### src/rtl/iter_divider.sv
// Purpose : iterative radix-2 restoring divider (RV64M DIV/DIVU/REM/REMU); optional DIV_EARLY_OUT_EN.
// Latency : accept in T -> div_o_valid from T+WIDTH+2; B==0 / signed overflow from T+1; early-out from T+2.
// Backpr. : result held stable in DONE until div_o_ready; new requests only sampled in IDLE.
module iter_divider #(
  parameter int WIDTH = 64
) (
  input  logic             clk,
  input  logic             rst,
  input  logic             div_flush,
  input  logic             div_valid,
  input  logic             div_signed,
  input  logic [WIDTH-1:0] dividend,
  input  logic [WIDTH-1:0] divisor,
  output logic [WIDTH-1:0] quotient,
  output logic [WIDTH-1:0] remainder,
  output logic             div_o_valid,
  input  logic             div_o_ready
);

  localparam int CW = $clog2(WIDTH) + 1;
  localparam logic [WIDTH-1:0] MIN_NEG = {1'b1, {(WIDTH-1){1'b0}}};
  localparam logic [CW-1:0]    LAST_STEP = CW'(WIDTH - 1);

  typedef enum logic [1:0] {
    IDLE = 2'd0,
    CALC = 2'd1,
    FIX  = 2'd2,
    DONE = 2'd3
  } state_t;

  state_t           state_q, state_d;
  logic [CW-1:0]    cnt_q, cnt_d;
  // Dividend shift register: dividend bits leave at the MSB while quotient
  // bits enter at the LSB, so after WIDTH steps it holds the quotient.
  logic [WIDTH-1:0] dvd_q, dvd_d;
  logic [WIDTH-1:0] dvs_q, dvs_d;
  logic [WIDTH-1:0] part_q, part_d;
  logic             q_neg_q, q_neg_d;
  logic             r_neg_q, r_neg_d;
  logic [WIDTH-1:0] quotient_q, quotient_d;
  logic [WIDTH-1:0] remainder_q, remainder_d;
  logic             valid_q, valid_d;

  logic             a_neg, b_neg;
  logic [WIDTH-1:0] abs_a, abs_b;
  logic             b_zero, sgn_ovf, early_out;
  logic [WIDTH:0]   shifted, trial;
  logic             fits;

  // Operand magnitudes and special-case detection for the accept cycle
  always_comb begin
    a_neg   = div_signed & dividend[WIDTH-1];
    b_neg   = div_signed & divisor[WIDTH-1];
    abs_a   = a_neg ? ('0 - dividend) : dividend;
    abs_b   = b_neg ? ('0 - divisor)  : divisor;
    b_zero  = (divisor == '0);
    sgn_ovf = div_signed & (dividend == MIN_NEG) & (divisor == '1);
`ifdef DIV_EARLY_OUT_EN
    early_out = (abs_a < abs_b);
`else
    early_out = 1'b0;
`endif
  end

  // One restoring step: shift in the next dividend bit, subtract if it fits
  always_comb begin
    shifted = {part_q, dvd_q[WIDTH-1]};
    fits    = (shifted >= {1'b0, dvs_q});
    trial   = shifted - {1'b0, dvs_q};
  end

  // Next-state and datapath control
  always_comb begin
    state_d     = state_q;
    cnt_d       = cnt_q;
    dvd_d       = dvd_q;
    dvs_d       = dvs_q;
    part_d      = part_q;
    q_neg_d     = q_neg_q;
    r_neg_d     = r_neg_q;
    quotient_d  = quotient_q;
    remainder_d = remainder_q;
    valid_d     = valid_q;

    if (div_flush) begin
      // Flush wins over everything, including a same-cycle request.
      state_d = IDLE;
      valid_d = 1'b0;
    end else begin
      unique case (state_q)
        IDLE: begin
          if (div_valid) begin
            cnt_d   = '0;
            dvd_d   = abs_a;
            dvs_d   = abs_b;
            part_d  = '0;
            q_neg_d = a_neg ^ b_neg;
            r_neg_d = a_neg;
            if (b_zero) begin
              quotient_d  = '1;
              remainder_d = dividend;
              valid_d     = 1'b1;
              state_d     = DONE;
            end else if (sgn_ovf) begin
              quotient_d  = dividend;
              remainder_d = '0;
              valid_d     = 1'b1;
              state_d     = DONE;
            end else if (early_out) begin
              // |A| < |B|: quotient is zero, remainder is |A| before sign fix.
              dvd_d   = '0;
              part_d  = abs_a;
              state_d = FIX;
            end else begin
              state_d = CALC;
            end
          end
        end
        CALC: begin
          dvd_d  = {dvd_q[WIDTH-2:0], fits};
          part_d = fits ? trial[WIDTH-1:0] : shifted[WIDTH-1:0];
          cnt_d  = cnt_q + 1'b1;
          if (cnt_q == LAST_STEP) begin
            state_d = FIX;
          end
        end
        FIX: begin
          quotient_d  = q_neg_q ? ('0 - dvd_q)  : dvd_q;
          remainder_d = r_neg_q ? ('0 - part_q) : part_q;
          valid_d     = 1'b1;
          state_d     = DONE;
        end
        DONE: begin
          if (div_o_ready) begin
            valid_d = 1'b0;
            state_d = IDLE;
          end
        end
        default: begin
          state_d = IDLE;
          valid_d = 1'b0;
        end
      endcase
    end
  end

  // State and datapath registers, cleared asynchronously by rst
  always_ff @(posedge clk or posedge rst) begin
    if (rst) begin
      state_q     <= IDLE;
      cnt_q       <= '0;
      dvd_q       <= '0;
      dvs_q       <= '0;
      part_q      <= '0;
      q_neg_q     <= 1'b0;
      r_neg_q     <= 1'b0;
      quotient_q  <= '0;
      remainder_q <= '0;
      valid_q     <= 1'b0;
    end else begin
      state_q     <= state_d;
      cnt_q       <= cnt_d;
      dvd_q       <= dvd_d;
      dvs_q       <= dvs_d;
      part_q      <= part_d;
      q_neg_q     <= q_neg_d;
      r_neg_q     <= r_neg_d;
      quotient_q  <= quotient_d;
      remainder_q <= remainder_d;
      valid_q     <= valid_d;
    end
  end

  assign quotient    = quotient_q;
  assign remainder   = remainder_q;
  assign div_o_valid = valid_q;

endmodule

### config.mk
export PLATFORM = ihp-sg13g2
export DESIGN_NAME = iter_divider
export DESIGN_NICKNAME = d
export VERILOG_FILES = /design/src/rtl/iter_divider.sv
export SDC_FILE = /design/constraint.sdc
export NUM_CORES = 1
export LEC_CHECK = 0
export ABC_CLOCK_PERIOD_IN_PS = 7200
export BUFFER_PORTS_ARGS = -buffer_cell sg13g2_buf_1
export CORE_MARGIN = 22
export CORE_UTILIZATION = 45
export CTS_CLUSTER_SIZE = 4
export DETAILED_ROUTE_END_ITERATION = 16
export GPL_TIMING_DRIVEN = 0
export PLACE_DENSITY_LB_ADDON = 0.15
export SETUP_SLACK_MARGIN = 0.2
export SLEW_MARGIN = 30
export SYNTH_ARGS = -nofsm -noshare
export SYNTH_HDL_FRONTEND = slang
export SYNTH_SLANG_ARGS = --single-unit
### constraint.sdc
create_clock -name clk -period 7.2 [get_ports clk]
set_clock_uncertainty 0.05 [all_clocks]
set_input_delay 0.72 -clock clk [delete_from_list [all_inputs] [get_ports clk]]
set_output_delay 0.72 -clock clk [all_outputs]
set_load 0.05 [all_outputs]
# [Word-level counts from Yosys, hierarchy flattened]
# Index checks and enable logic that the tools add are counted.
[classes] bitwise_logic=6 reduce_logical=10 order_cmp=1 mux=32 n_addsub=6 n_eq_ne=12
[ops] op="$mux W64" count=13
[ops] op="$pmux W64 S2" count=4
[ops] op="$sub A1 B64 Y64 const A" count=4
[ops] op="$eq A64 B64 Y1 const B" count=2
[ops] op="$ge A65 B64 Y1" count=1
[ops] op="$logic_not A64 Y1" count=1
[ops] op="$sub A64 B64 Y64" count=1
[ops] op="$pmux W7 S2" count=1
[ops] op="$mux W2" count=6
[ops] op="$ne A3 B3 Y1 const B" count=4
[ops] op="$reduce_and A3 Y1" count=3
[ops] op="$pmux W2 S4" count=1
[ops] op="$reduce_and A4 Y1" count=2
[ops] op="$add A7 B1 Y7 const B" count=1
[ops] op="$eq A7 B6 Y1 const B" count=1
[ops] op="$mux W7" count=1
[ops] op="$mux W1" count=5
[ops] op="$and A1 B1 Y1" count=4
[ops] op="$eq A2 B2 Y1 const B" count=2
[ops] op="$ne A4 B4 Y1 const B" count=1
[ops] op="$reduce_bool A2 Y1" count=2
[ops] op="$reduce_bool A4 Y1" count=1
[ops] op="$pmux W1 S3" count=1
[ops] op="$eq A2 B1 Y1 const B" count=1
[ops] op="4 further kinds" count=4
[word_totals] elab_cells=77 output_inout_bits=129 regBits=332 in_bits=134

# [Longest topological paths before layout]
# Gate-level depths: netlist (run 1).
[logic_depth] depth_word=8 mapped_depth=21 depth_no_buf=14

# [Worst setup path before layout (run 1)]
# No wires, ideal clock.
[synth_timing] path_type="input-to-reg" start="in divisor[1]" end="reg quotient_q[22], in the netlist quotient[22]" n_path_buf=8 required_time_ns=7.031 arrival_time_ns=3.026 path_slack_ns=4.005 setup_time_ns=0.119 path_stages=20 path_cell_list="buf_4 > nor4_2 > and4_1 > buf_2 > nand4_1 > nor4_2 > nand4_1 > buf_2 > nor4_2 > nand3_1 > or2_1 > buf_2 > nor3_2 > a21oi_2 > or2_1 > buf_4 > buf_16 > buf_16 > buf_8 > a21o_1"
[synth_via] elab_chain_cells=4 word_cells_on_any_way=8 cone_classes="eq/ne (2); mux (3); bitwise (1); reduce/logical (2)"
[synth_rtl] element="from (decl)" line_no="13" source="input logic [WIDTH-1:0] divisor,"
[synth_rtl] element="$eq A64 B64 Y1 or $logic_not A64 Y1 (tied branches)" line_no="57, 56"
[synth_rtl] element="$and A1 B1 Y1 or $mux W64 (tied branches)" line_no="57, 99"
[synth_rtl] element="$ne A3 B3 Y1 (no source line) or $mux W64 (tied branches)"
[synth_rtl] element="$reduce_and A4 Y1 (no source line) or $pmux W64 S2 (tied branches)"
[synth_rtl] element="to (signal assigned)" line_no="168" source="quotient_q <= quotient_d;"
[synth_rtl] element="to (decl)" line_no="40" source="logic [WIDTH-1:0] quotient_q, quotient_d;"
# Parallel ways exist; a longest one is shown, timed or not. The select of a mux whose other input is x is not followed.
# A chain may end at the register's enable or synchronous reset.

# [Final worst setup path (run 1)]
[layout_timing] start="in dividend[1]" end="reg quotient_q[54], in the netlist quotient[54]"
[layout_via] elab_chain_cells=5
[layout_rtl] element="from (decl)" line_no="12" source="input logic [WIDTH-1:0] dividend,"
[layout_rtl] element="$eq A64 B64 Y1" line_no="57" source="sgn_ovf = div_signed & (dividend == MIN_NEG) & (divisor == '1);"
[layout_rtl] element="$and A1 B1 Y1 (2 in a row)" line_no="57"
[layout_rtl] element="$ne A3 B3 Y1 (no source line)"
[layout_rtl] element="$reduce_and A4 Y1 (no source line)"
# No other way between the ends.

==> metrics.yaml, run 1 <==
setup_violations: 0
final_layout_size_suffix_gt1_share_pct: 5.31
grt_start_max_net_pins: 17
rsz_0062_raised_after_global_routing: "false"
synth_top_flop_cell: "dfrbpq_1"
worst_slack_ns: 2.22
yosysMostFrequentCell: "buf_1"
ctsHtreeMaxLevel: 4
timing.final.crit_period_ns: 4.98
ios: 263
pins_over_their_fanout_limit: 1
synth_cell_types: 34
yosysTopAreaCellShare_pct: 36.7
min-delay-path-class: "register to register"
post-cts-setup-buffer-count: 0
cp_data_required_time_ns: 7.38
routed-via-count: 24700
vdd_ir_drop_max_mv: 5.58
core_occupancy_in_the_finished_layout_pct: 54.0
antennaDiodeCount: 0
die_area_um2: 128000
netlist.top_cell.by_area: "dfrbpq_1"
power.density_nw_per_um2: 139
critPathCaptureType: "register"
critical_path_startpoint_category: "input port"
worst_slew_margin_rel_pct: 67.2
netlist_instances: 3168
tritoncts: "built"
placed_cell_area_um2: 47400
dp.cells: 3597
gp_congestion: 0.551
status: "finished with violations"
maxCapViolCount: 0
synth_commonest_cells: "buf_1 (359), dfrbpq_1 (332), nand2_1 (288)"
metal2_usage_pct: 29.1
setup_ws_pre_cts_ns: 1.88
power.leakage_nw: 3120
antenna_violations_before_repair: 1
chipWidth_um: 358
violations: "fanout limit"
path_clk_slew_ns: 0.02
drcViolationCount: 0
buffer_ports.inserted: 192
crit_arrival_ns: 5.15
dpl.hpwl_um: 109000
grt_util_all_layers_pct: 13.1
firstDrtPassIters: 5
worst-path-max-fanout: 8
count_of_antenna_violating_nets_left_after_detailed_routing: 0
via_count_of_the_first_global_routing_pass: 24100
grt_util_metal4_pct: 1.25
critPathKind: "input port to register"
report.final.slew_viol_count: 0
postSynthNetCount: 3302
clock_tree.buffer_depth: 3
grt_first_pass_wirelength_um: 187000
vias_per_cell: 6.65
count_of_fill_cells_added_during_filler_insertion: 5526
drt_iter0_markers: 1735
fmax_ghz: 0.201
synth_seq_area_share_pct: 36.7
routed_wirelength_normalized_by_instance_count_um: 35.3
initial_core_util_pct: 45.6
finish.net_count: 3833
globalRoutemetal3Util_pct: 22.7
clockRootBuffer: "buf_16"
netlist_top_cells_area: "dfrbpq_1 (37%), xnor2_1 (9.0%), buf_1 (5.9%)"
postSynthAreaPerCell_um2: 14.0
well_tap_count: 0
cts_sinks: 332
multi_input_comb_area_um2: 22800
summed_instance_area_of_the_synthesized_netlist_um2: 44300
postSynthRegisterBits: 332
final_cells: 3710
gr-total-overflow: 0
worstMarginPinSlew_ns: 0.822
post_cts_resize_count: 0
cts_hold_repair.buffers: 0
flow.area_growth_from_synthesis_pct: 18.6
fin_hold_ws_ns: 0.227
globalRoute.busiestLayer: "Metal2"
standard_cell_core_area_um2: 97200
cts_buffers: 100
design_area_um2: 52500
sequential_cell_area_um2: 16300
route.final.wire_length_um: 131000
synthesis_warnings: 1
final_min_period_over_clock_period_pct: 69.1
die_y_um: 358
hold_viol_final: 0
clock_latency_ns: 0.34
num_rows: 82
[where the power goes]
part           internal [mW]  switching [mW]
combinational          0.506           0.894
sequential              2.76          0.0592
clock                   2.27           0.827
total                   5.54            1.78
[placed cells by master, fill, tap and decap left out, drive strengths merged]
cell type / synthesis / routed
buf: 429 / 971
dfrbpq: 332 / 332
nand2: 289 / 289
o21ai: 284 / 284
xnor2: 275 / 275
inv: 229 / 229
nor2: 206 / 206
a21oi: 186 / 186
a22oi: 145 / 145
a221oi: 129 / 129
xor2: 106 / 106
a21o: 93 / 93
nor3: 89 / 89
nand2b: 69 / 69
nor2b: 55 / 55
nor4: 45 / 45
nand3: 43 / 43
nand4: 40 / 40
and2: 32 / 32
or2: 31 / 31
or3: 19 / 19
or4: 14 / 14
nand3b: 12 / 12
and3: 9 / 9
and4: 5 / 5
mux2: 2 / 2
[kinds of logic after synthesis]
group           after synthesis  share of synthesized area (%)
xor+xnor                    381                           12.5
buf+inv                     658                           11.8
compound gates              837                           20.1
simple gates                958                           18.8
mux                           2                         0.0820
flops                       332                           36.7
[area by class of cell]
class	count	area share, %
flip-flops and latches	332	31.0
multi-input cells	2178	43.4
repair buffers	429	5.93
plain buffers	429	7.57
inverters	229	2.37
clock buffers	113	9.76
[routing by layer]
| metal | vias to the layer above | wire length (um) |
|---|---|---|
| Metal1 | 12000 | - |
| Metal2 | 11500 | 57800 |
| Metal3 | 1090 | 62900 |
| Metal4 | 26 | 9840 |
| Metal5 | - | 264 |
[flip-flops by register name, summed over array words and instances, names as in the netlist]
register     flops
cnt_q            7
div_o_valid      1
dvd_q           64
dvs_q           64
part_q          64
q_neg_q          1
quotient        64
r_neg_q          1
remainder       64
state_q          2
[stage by stage]
| stage | TNS [ns] | power (mW) |
|---|---|---|
| after detailed placement | 0 | 4.22 |
| after global placement | -578.27 | 4.21 |
| after CTS | 0 | 7.31 |
| after floorplan | 0 | 3.86 |
| final | 0 | 7.32 |
| after global routing | 0 | 7.55 |
[final timing paths]
| check | start | to | slack (ns) | cells after the start |
|---|---|---|---|---|
| max | dividend[1] | quotient[54] | 2.22 | 21 |
| min | remainder[32] | remainder[32] | 0.23 | 2 |
| max reg2reg | state_q[0] | quotient[54] | 3.42 | 16 |
| min reg2reg | remainder[32] | remainder[32] | 0.23 | 2 |
| max in group asynchronous | rst | quotient[15] | 5.19 | 7 |
| min in group asynchronous | rst | quotient[63] | 1.12 | 4 |
[critical path, stage by stage]
cell,delay (ns)
buf_4,0.08
nor4_2,0.21
nand4_1,0.26
nor4_2,0.23
nand4_1,0.15
buf_4,0.13
nor4_2,0.30
nand4_1,0.32
nor3_2,0.34
nand2_2,0.19
o21ai_1,0.15
a21oi_2,0.07
or2_1,0.13
buf_4,0.09
buf_16,0.08
buf_1,0.33
buf_16,0.18
buf_1,0.50
buf_16,0.21
buf_1,0.25
a21o_1,0.19
(Power assumes the default switching activity.)
==> inputs of run 2 (changes only) <==
ABC_CLOCK_PERIOD_IN_PS = 4200   (was 7200)
clock period = 4.2 ns   (was 7.2 ns; I/O delays follow)
==> run 2 against run 1 <==
  * Final cell count rose by 0.16%
  * Setup slack got worse by 1.8 ns
  * Count of clock-buffer cells in the layout did not move
  * First-iteration DRC count barely moved
  * Die area did not move
  * Final area rose by 0.15%
  * Clock power rose by 71%
  * Hold slack improved by 0.0035 ns
  * Via count barely moved
  * Sequential power rose by 72%
  * Power rose by 71%
  * The run still ends with fanout limit unresolved
  * Core utilization rose by 0.080 points
==> metrics.yaml, run 2 (synthesis results as in run 1) <==
status: "finished with violations"
violations: "fanout limit"
buffer_ports.inserted: 192
route.final.wire_length_um: 131000
count_of_antenna_violating_nets_left_after_detailed_routing: 0
gp_congestion: 0.554
finish.net_count: 3839
r2r.worst_path.cells: 21
routed_wirelength_normalized_by_instance_count_um: 35.3
critical_path_startpoint_category: "input port"
final_min_period_over_clock_period_pct: 89.3
worst_path_most_repeated_cell: "buf_4"
cts_sinks: 332
cpPeakStageDelay_ns: 0.31
vdd_ir_drop_max_mv: 6.18
worst-path-max-fanout: 8
fmax_ghz: 0.267
grt_start_max_net_pins: 17
design_area_um2: 52600
clockRootBuffer: "buf_16"
power.combinational.fraction_pct: 19.2
crit_slowest_cell: "nor4_2"
report.final.slew_viol_count: 0
setup_violations: 0
crit_cells: 22
final_layout_size_suffix_gt1_share_pct: 5.52
die_y_um: 358
routed-via-count: 24700
crit_arrival_ns: 3.91
die_area_um2: 128000
timing.final.crit_period_ns: 3.75
cts_hold_repair.buffers: 0
dpl.hpwl_um: 109000
drcViolationCount: 0
final_cell_mix: "buf_1 (787), dfrbpq_1 (332), nand2_1 (288)"
hold_viol_final: 0
chipWidth_um: 358
worst_slew_margin_rel_pct: 81.2
worstMarginPinSlew_ns: 0.471
cts_buffers: 100
vias_per_cell: 6.64
drt_iter0_markers: 1734
power.leakage_nw: 3120
antennaDiodeCount: 0
critPathKind: "input port to register"
number_of_buffers_and_inverters_on_the_critical_path: 9
ios: 263
gr-total-overflow: 0
net_sw_power_mw: 3.05
initial_core_util_pct: 45.6
pins_over_their_fanout_limit: 1
seq_pwr_share_pct: 38.6
via_count_of_the_first_global_routing_pass: 24400
rr_startpoint: "part_q[1]"
rsz_0062_raised_after_global_routing: "false"
reg2reg_to: "part_q[53]"
internal_power_mw: 9.49
timing.critical_path.max_delay_family: "simple AND/OR/NAND/NOR gates"
tritoncts: "built"
ff2ff_setup_slack_ns: 0.59
well_tap_count: 0
num_rows: 82
ctsHtreeMaxLevel: 4
layout_commonest_cell: "buf_1"
path_cells: "buf_4 > nor4_2 > nand4_1 > nor4_2 > nand4_1 > buf_4 > nor4_2 > nand4_1 > nor3_2 > nand2_2 > o21ai_1 > a21oi_2 > or2_1 > buf_4 > buf_16 > buf_2 > buf_16 > buf_4 > buf_16 > buf_1 > nand2_1 > o21ai_1"
critPathLaunch: "dividend[1]"
clock_latency_ns: 0.35
core_occupancy_in_the_finished_layout_pct: 54.1
share_clk_of_total_power_pct: 42.2
path_clk_slew_ns: 0.02
grt_first_pass_wirelength_um: 189000
cp_data_required_time_ns: 4.35
standard_cell_core_area_um2: 97200
maxCapViolCount: 0
critPathCaptureType: "register"
sw_frac_of_total_pct: 24.3
endpoint: "remainder[13]"
clock_tree.buffer_depth: 3
power.density_nw_per_um2: 238
firstDrtPassIters: 5
flow.area_growth_from_synthesis_pct: 18.8
grt_util_all_layers_pct: 13.2
min-delay-path-class: "register to register"
antenna_violations_before_repair: 0
placed_cell_area_um2: 47400
[run 2: cell types whose count changed in the layout (fill, tap and decap cells not counted)]
cell,before,now
inv_2,0,1
inv_1,229,228
buf_1,788,787
buf_8,16,17
buf_4,12,13
buf_2,30,35
[run 2: tightest hold or removal path, stage by stage (launching register included)]
cell	delay, ns
dfrbpq_1	0.17
nand2_1	0.04
o21ai_1	0.04
[run 2: layer usage]
| layer | track usage [%] | share of wire (%) | up-vias | routed length, um |
|---|---|---|---|---|
| Metal3 | 22.5 | 48 | 1063 | 62500 |
| Metal1 | - | - | 12000 | - |
| Metal5 | 0.115 | 0.28 | - | 362 |
| Metal2 | 29.1 | 44 | 11600 | 58100 |
| Metal4 | 1.62 | 7.7 | 22 | 10100 |
[run 2: layout make-up]
| class | count | area, um2 |
|---|---|---|
| Buffer | 429 | 3970 |
| Fill cell | 5529 | 44600 |
| Sequential cell | 332 | 16300 |
| Clock buffer | 113 | 5130 |
| Inverter | 229 | 1250 |
| Timing Repair Buffer | 435 | 3190 |
| Multi-Input combinational cell | 2178 | 22800 |
[run 2: worst min path at each step]
stage                  startpoint       endpoint  slack [ns]  cells after the start
floorplan                cnt_q[6]       cnt_q[6]        0.22                      1
global placement    remainder[37]  remainder[37]        0.22                      2
detailed placement  remainder[29]  remainder[29]        0.23                      2
CTS                   dividend[0]   remainder[0]        0.22                      3
global route           divisor[0]       dvs_q[0]        0.23                      3
finish              remainder[36]  remainder[36]        0.23                      2
[run 2: power groups by stage]
stage	sequential [mW]	combinational [mW]	clock, mW
6_report	4.84	2.41	5.29
4_1_cts	4.84	2.39	5.29
3_5_place_dp	4.86	2.37	0
2_1_floorplan	5.02	1.55	0
3_3_place_gp	4.92	2.23	0
5_1_grt	4.86	2.63	5.43
[run 2: metrics by stage]
| stage | hold slack, ns | total power, mW | TNS (ns) | cells | worst slack (ns) |
|---|---|---|---|---|---|
| 2_1_floorplan | 0.220 | 6.57 | 0 | 3168 | 0.699 |
| 3_3_place_gp | 0.221 | 7.15 | -201.04 | 3360 | -0.870 |
| 3_5_place_dp | 0.226 | 7.24 | -40.38 | 3596 | -0.721 |
| 4_1_cts | 0.223 | 12.5 | 0 | 3712 | 0.316 |
| 5_1_grt | 0.235 | 12.9 | 0 | 3716 | 0.219 |
| 6_report | 0.231 | 12.5 | 0 | 3716 | 0.448 |
[run 2: repair_timing]
item,CTS,global route
setup buffers,3,4
gates resized for setup,3,3
pin swaps,2,2
setup endpoints to repair,80,20
==> inputs of run 3 (changes only) <==
CORE_UTILIZATION = 35   (was 45)
RECOVER_POWER = 50   (was unset)
==> run 3 against run 2 <==
  * The run still ends with fanout limit unresolved
  * Setup slack got worse by 0.13 ns
  * Non-clock buffer count fell by 3
  * Clock power barely moved
  * Critical endpoint is now quotient[1]
  * Largest power group unchanged
==> metrics.yaml, run 3 (synthesis results as in run 1) <==
cts_buffers: 100
grt_first_pass_wirelength_um: 193000
fmax_ghz: 0.258
seq_pwr_share_pct: 38.6
critPathKind: "input port to register"
internal_power_mw: 9.49
gr-total-overflow: 0
buffer_ports.inserted: 192
power.combinational.fraction_pct: 19.0
design_power_total_mw: 12.5
die_area_um2: 160000
gp_congestion: 0.532
worst-path-max-fanout: 8
r2r.worst_path.cells: 22
detail_route.wirelength.metal2_um: 63300
ctsHtreeMaxLevel: 4
route.final.wire_length_um: 137000
antenna_violations_before_repair: 1
count_of_fill_cells_added_during_filler_insertion: 7873
grt_start_max_net_pins: 17
timing.final.crit_period_ns: 3.88
flow.area_growth_from_synthesis_pct: 18.8
dpl.hpwl_um: 114000
clock_latency_ns: 0.35
report.final.slew_viol_count: 0
well_tap_count: 0
rr_startpoint: "part_q[3]"
maxCapViolCount: 0
design_area_um2: 52600
drt_iter0_markers: 1400
violations: "fanout limit"
share_clk_of_total_power_pct: 42.4
critical_path_startpoint_category: "input port"
path_cells: "buf_4 > nor4_2 > nand4_1 > nor4_2 > nand4_1 > buf_4 > nor4_2 > nand4_1 > buf_2 > nor3_2 > nand2_2 > o21ai_1 > a21oi_2 > or2_1 > buf_4 > buf_16 > buf_2 > buf_8 > buf_1 > a221oi_1 > a21o_1"
critPathCaptureType: "register"
worst_slack_ns: 0.321
hold_viol_final: 0
crit_arrival_ns: 4.05
sw_frac_of_total_pct: 24.3
clockRootBuffer: "buf_16"
path_clk_slew_ns: 0.02
routed_wirelength_normalized_by_instance_count_um: 36.8
wl_metal3_um: 64900
layout_commonest_cell: "buf_1"
standard_cell_core_area_um2: 125000
final_layout_size_suffix_gt1_share_pct: 5.49
crit_slowest_cell: "a221oi_1"
pins_over_their_fanout_limit: 1
initial_core_util_pct: 35.5
cp_data_required_time_ns: 4.37
core_occupancy_in_the_finished_layout_pct: 42.1
critPathLaunch: "dividend[1]"
vias_per_cell: 6.48
grt_util_all_layers_pct: 10.9
count_of_antenna_violating_nets_left_after_detailed_routing: 0
worstMarginPinSlew_ns: 0.457
clock_tree.buffer_depth: 3
setup_ws_pre_cts_ns: -0.737
power.leakage_nw: 4810
final_cell_mix: "buf_1 (785), dfrbpq_1 (332), nand2_1 (288)"
status: "finished with violations"
worst_slew_margin_rel_pct: 81.8
setup_violations: 0
fin_hold_ws_ns: 0.228
rsz_0062_raised_after_global_routing: "false"
detailroute.wirelength.metal4_um: 8400
drcViolationCount: 0
tritoncts: "built"
cpPeakStageDelay_ns: 0.31
via_count_of_the_first_global_routing_pass: 24300
cts_sinks: 332
power.density_nw_per_um2: 238
firstDrtPassIters: 7
ios: 263
net_sw_power_mw: 3.04
endpoint: "quotient[1]"
placed_cell_area_um2: 47400
finish.net_count: 3836
chipWidth_um: 400
die_y_um: 400
num_rows: 93
routed-via-count: 24100
min-delay-path-class: "register to register"
final_min_period_over_clock_period_pct: 92.4
ff2ff_setup_slack_ns: 0.47
vdd_ir_drop_max_mv: 22.3
reg2reg_to: "remainder[63]"
## run 3: cell types whose count changed in the layout (fill, tap and decap cells not counted)
cell / delta
antennanp: +1
inv_2: -1
nor4_2: +1
inv_1: +1
buf_1: -2
buf_2: -1
nor4_1: -1
## run 3: stage by stage
stage	TNS, ns	std cells
4_1_cts	0	3706
6_report	0	3714
3_5_place_dp	-50.62	3593
3_3_place_gp	-266.46	3360
2_1_floorplan	0	3168
5_1_grt	0	3713
## run 3: worst max-delay path, delay by kind of cell
family                 cells  cell delay, ns
buffers and inverters      8            1.15
AO/OA/AOI/OAI              4            0.67
AND/OR/NAND/NOR            9            1.78
## run 3: repair_timing
item | CTS | global route
setup endpoints to repair | 80 | 71
hold buffers | 0 | 0
setup buffers | 0 | 7
pin swaps | 0 | 5
hold endpoints to repair | 0 | 0
gates resized for setup | 3 | 2
## run 3: cell type report
type                    instances  area (um2)  share of cell area (%)
plain buffers                 429        3970                    7.56
clock buffers                 113        5130                    9.75
repair buffers                432        3170                    6.02
diodes                          1        5.44                  0.0104
flip-flops and latches        332       16300                    30.9
inverters                     229        1250                    2.37
multi-input cells            2178       22800                    43.4
## run 3: worst min-delay path by stage
stage	slack [ns]	depth (start not counted)	from	end
floorplan	0.22	1	cnt_q[6]	cnt_q[6]
global placement	0.22	2	remainder[16]	remainder[16]
detailed placement	0.23	2	remainder[61]	remainder[61]
CTS	0.21	3	divisor[0]	dvs_q[0]
global route	0.20	3	divisor[0]	dvs_q[0]
finish	0.23	2	remainder[29]	remainder[29]
## run 3: power by group through the flow
stage,registers (mW),logic [mW],clock network (mW)
5_1_grt,4.86,2.62,5.49
3_3_place_gp,4.92,2.29,0
6_report,4.83,2.39,5.31
4_1_cts,4.84,2.38,5.34
3_5_place_dp,4.86,2.37,0
2_1_floorplan,5.02,1.55,0
## run 3: layer usage
layer	vias up	part of all wire (%)	GRT usage [%]
Metal5	-	0.090	0
Metal4	9	6.1	0.869
Metal3	756	47	18.9
Metal2	11300	46	24.5
Metal1	12000	-	-
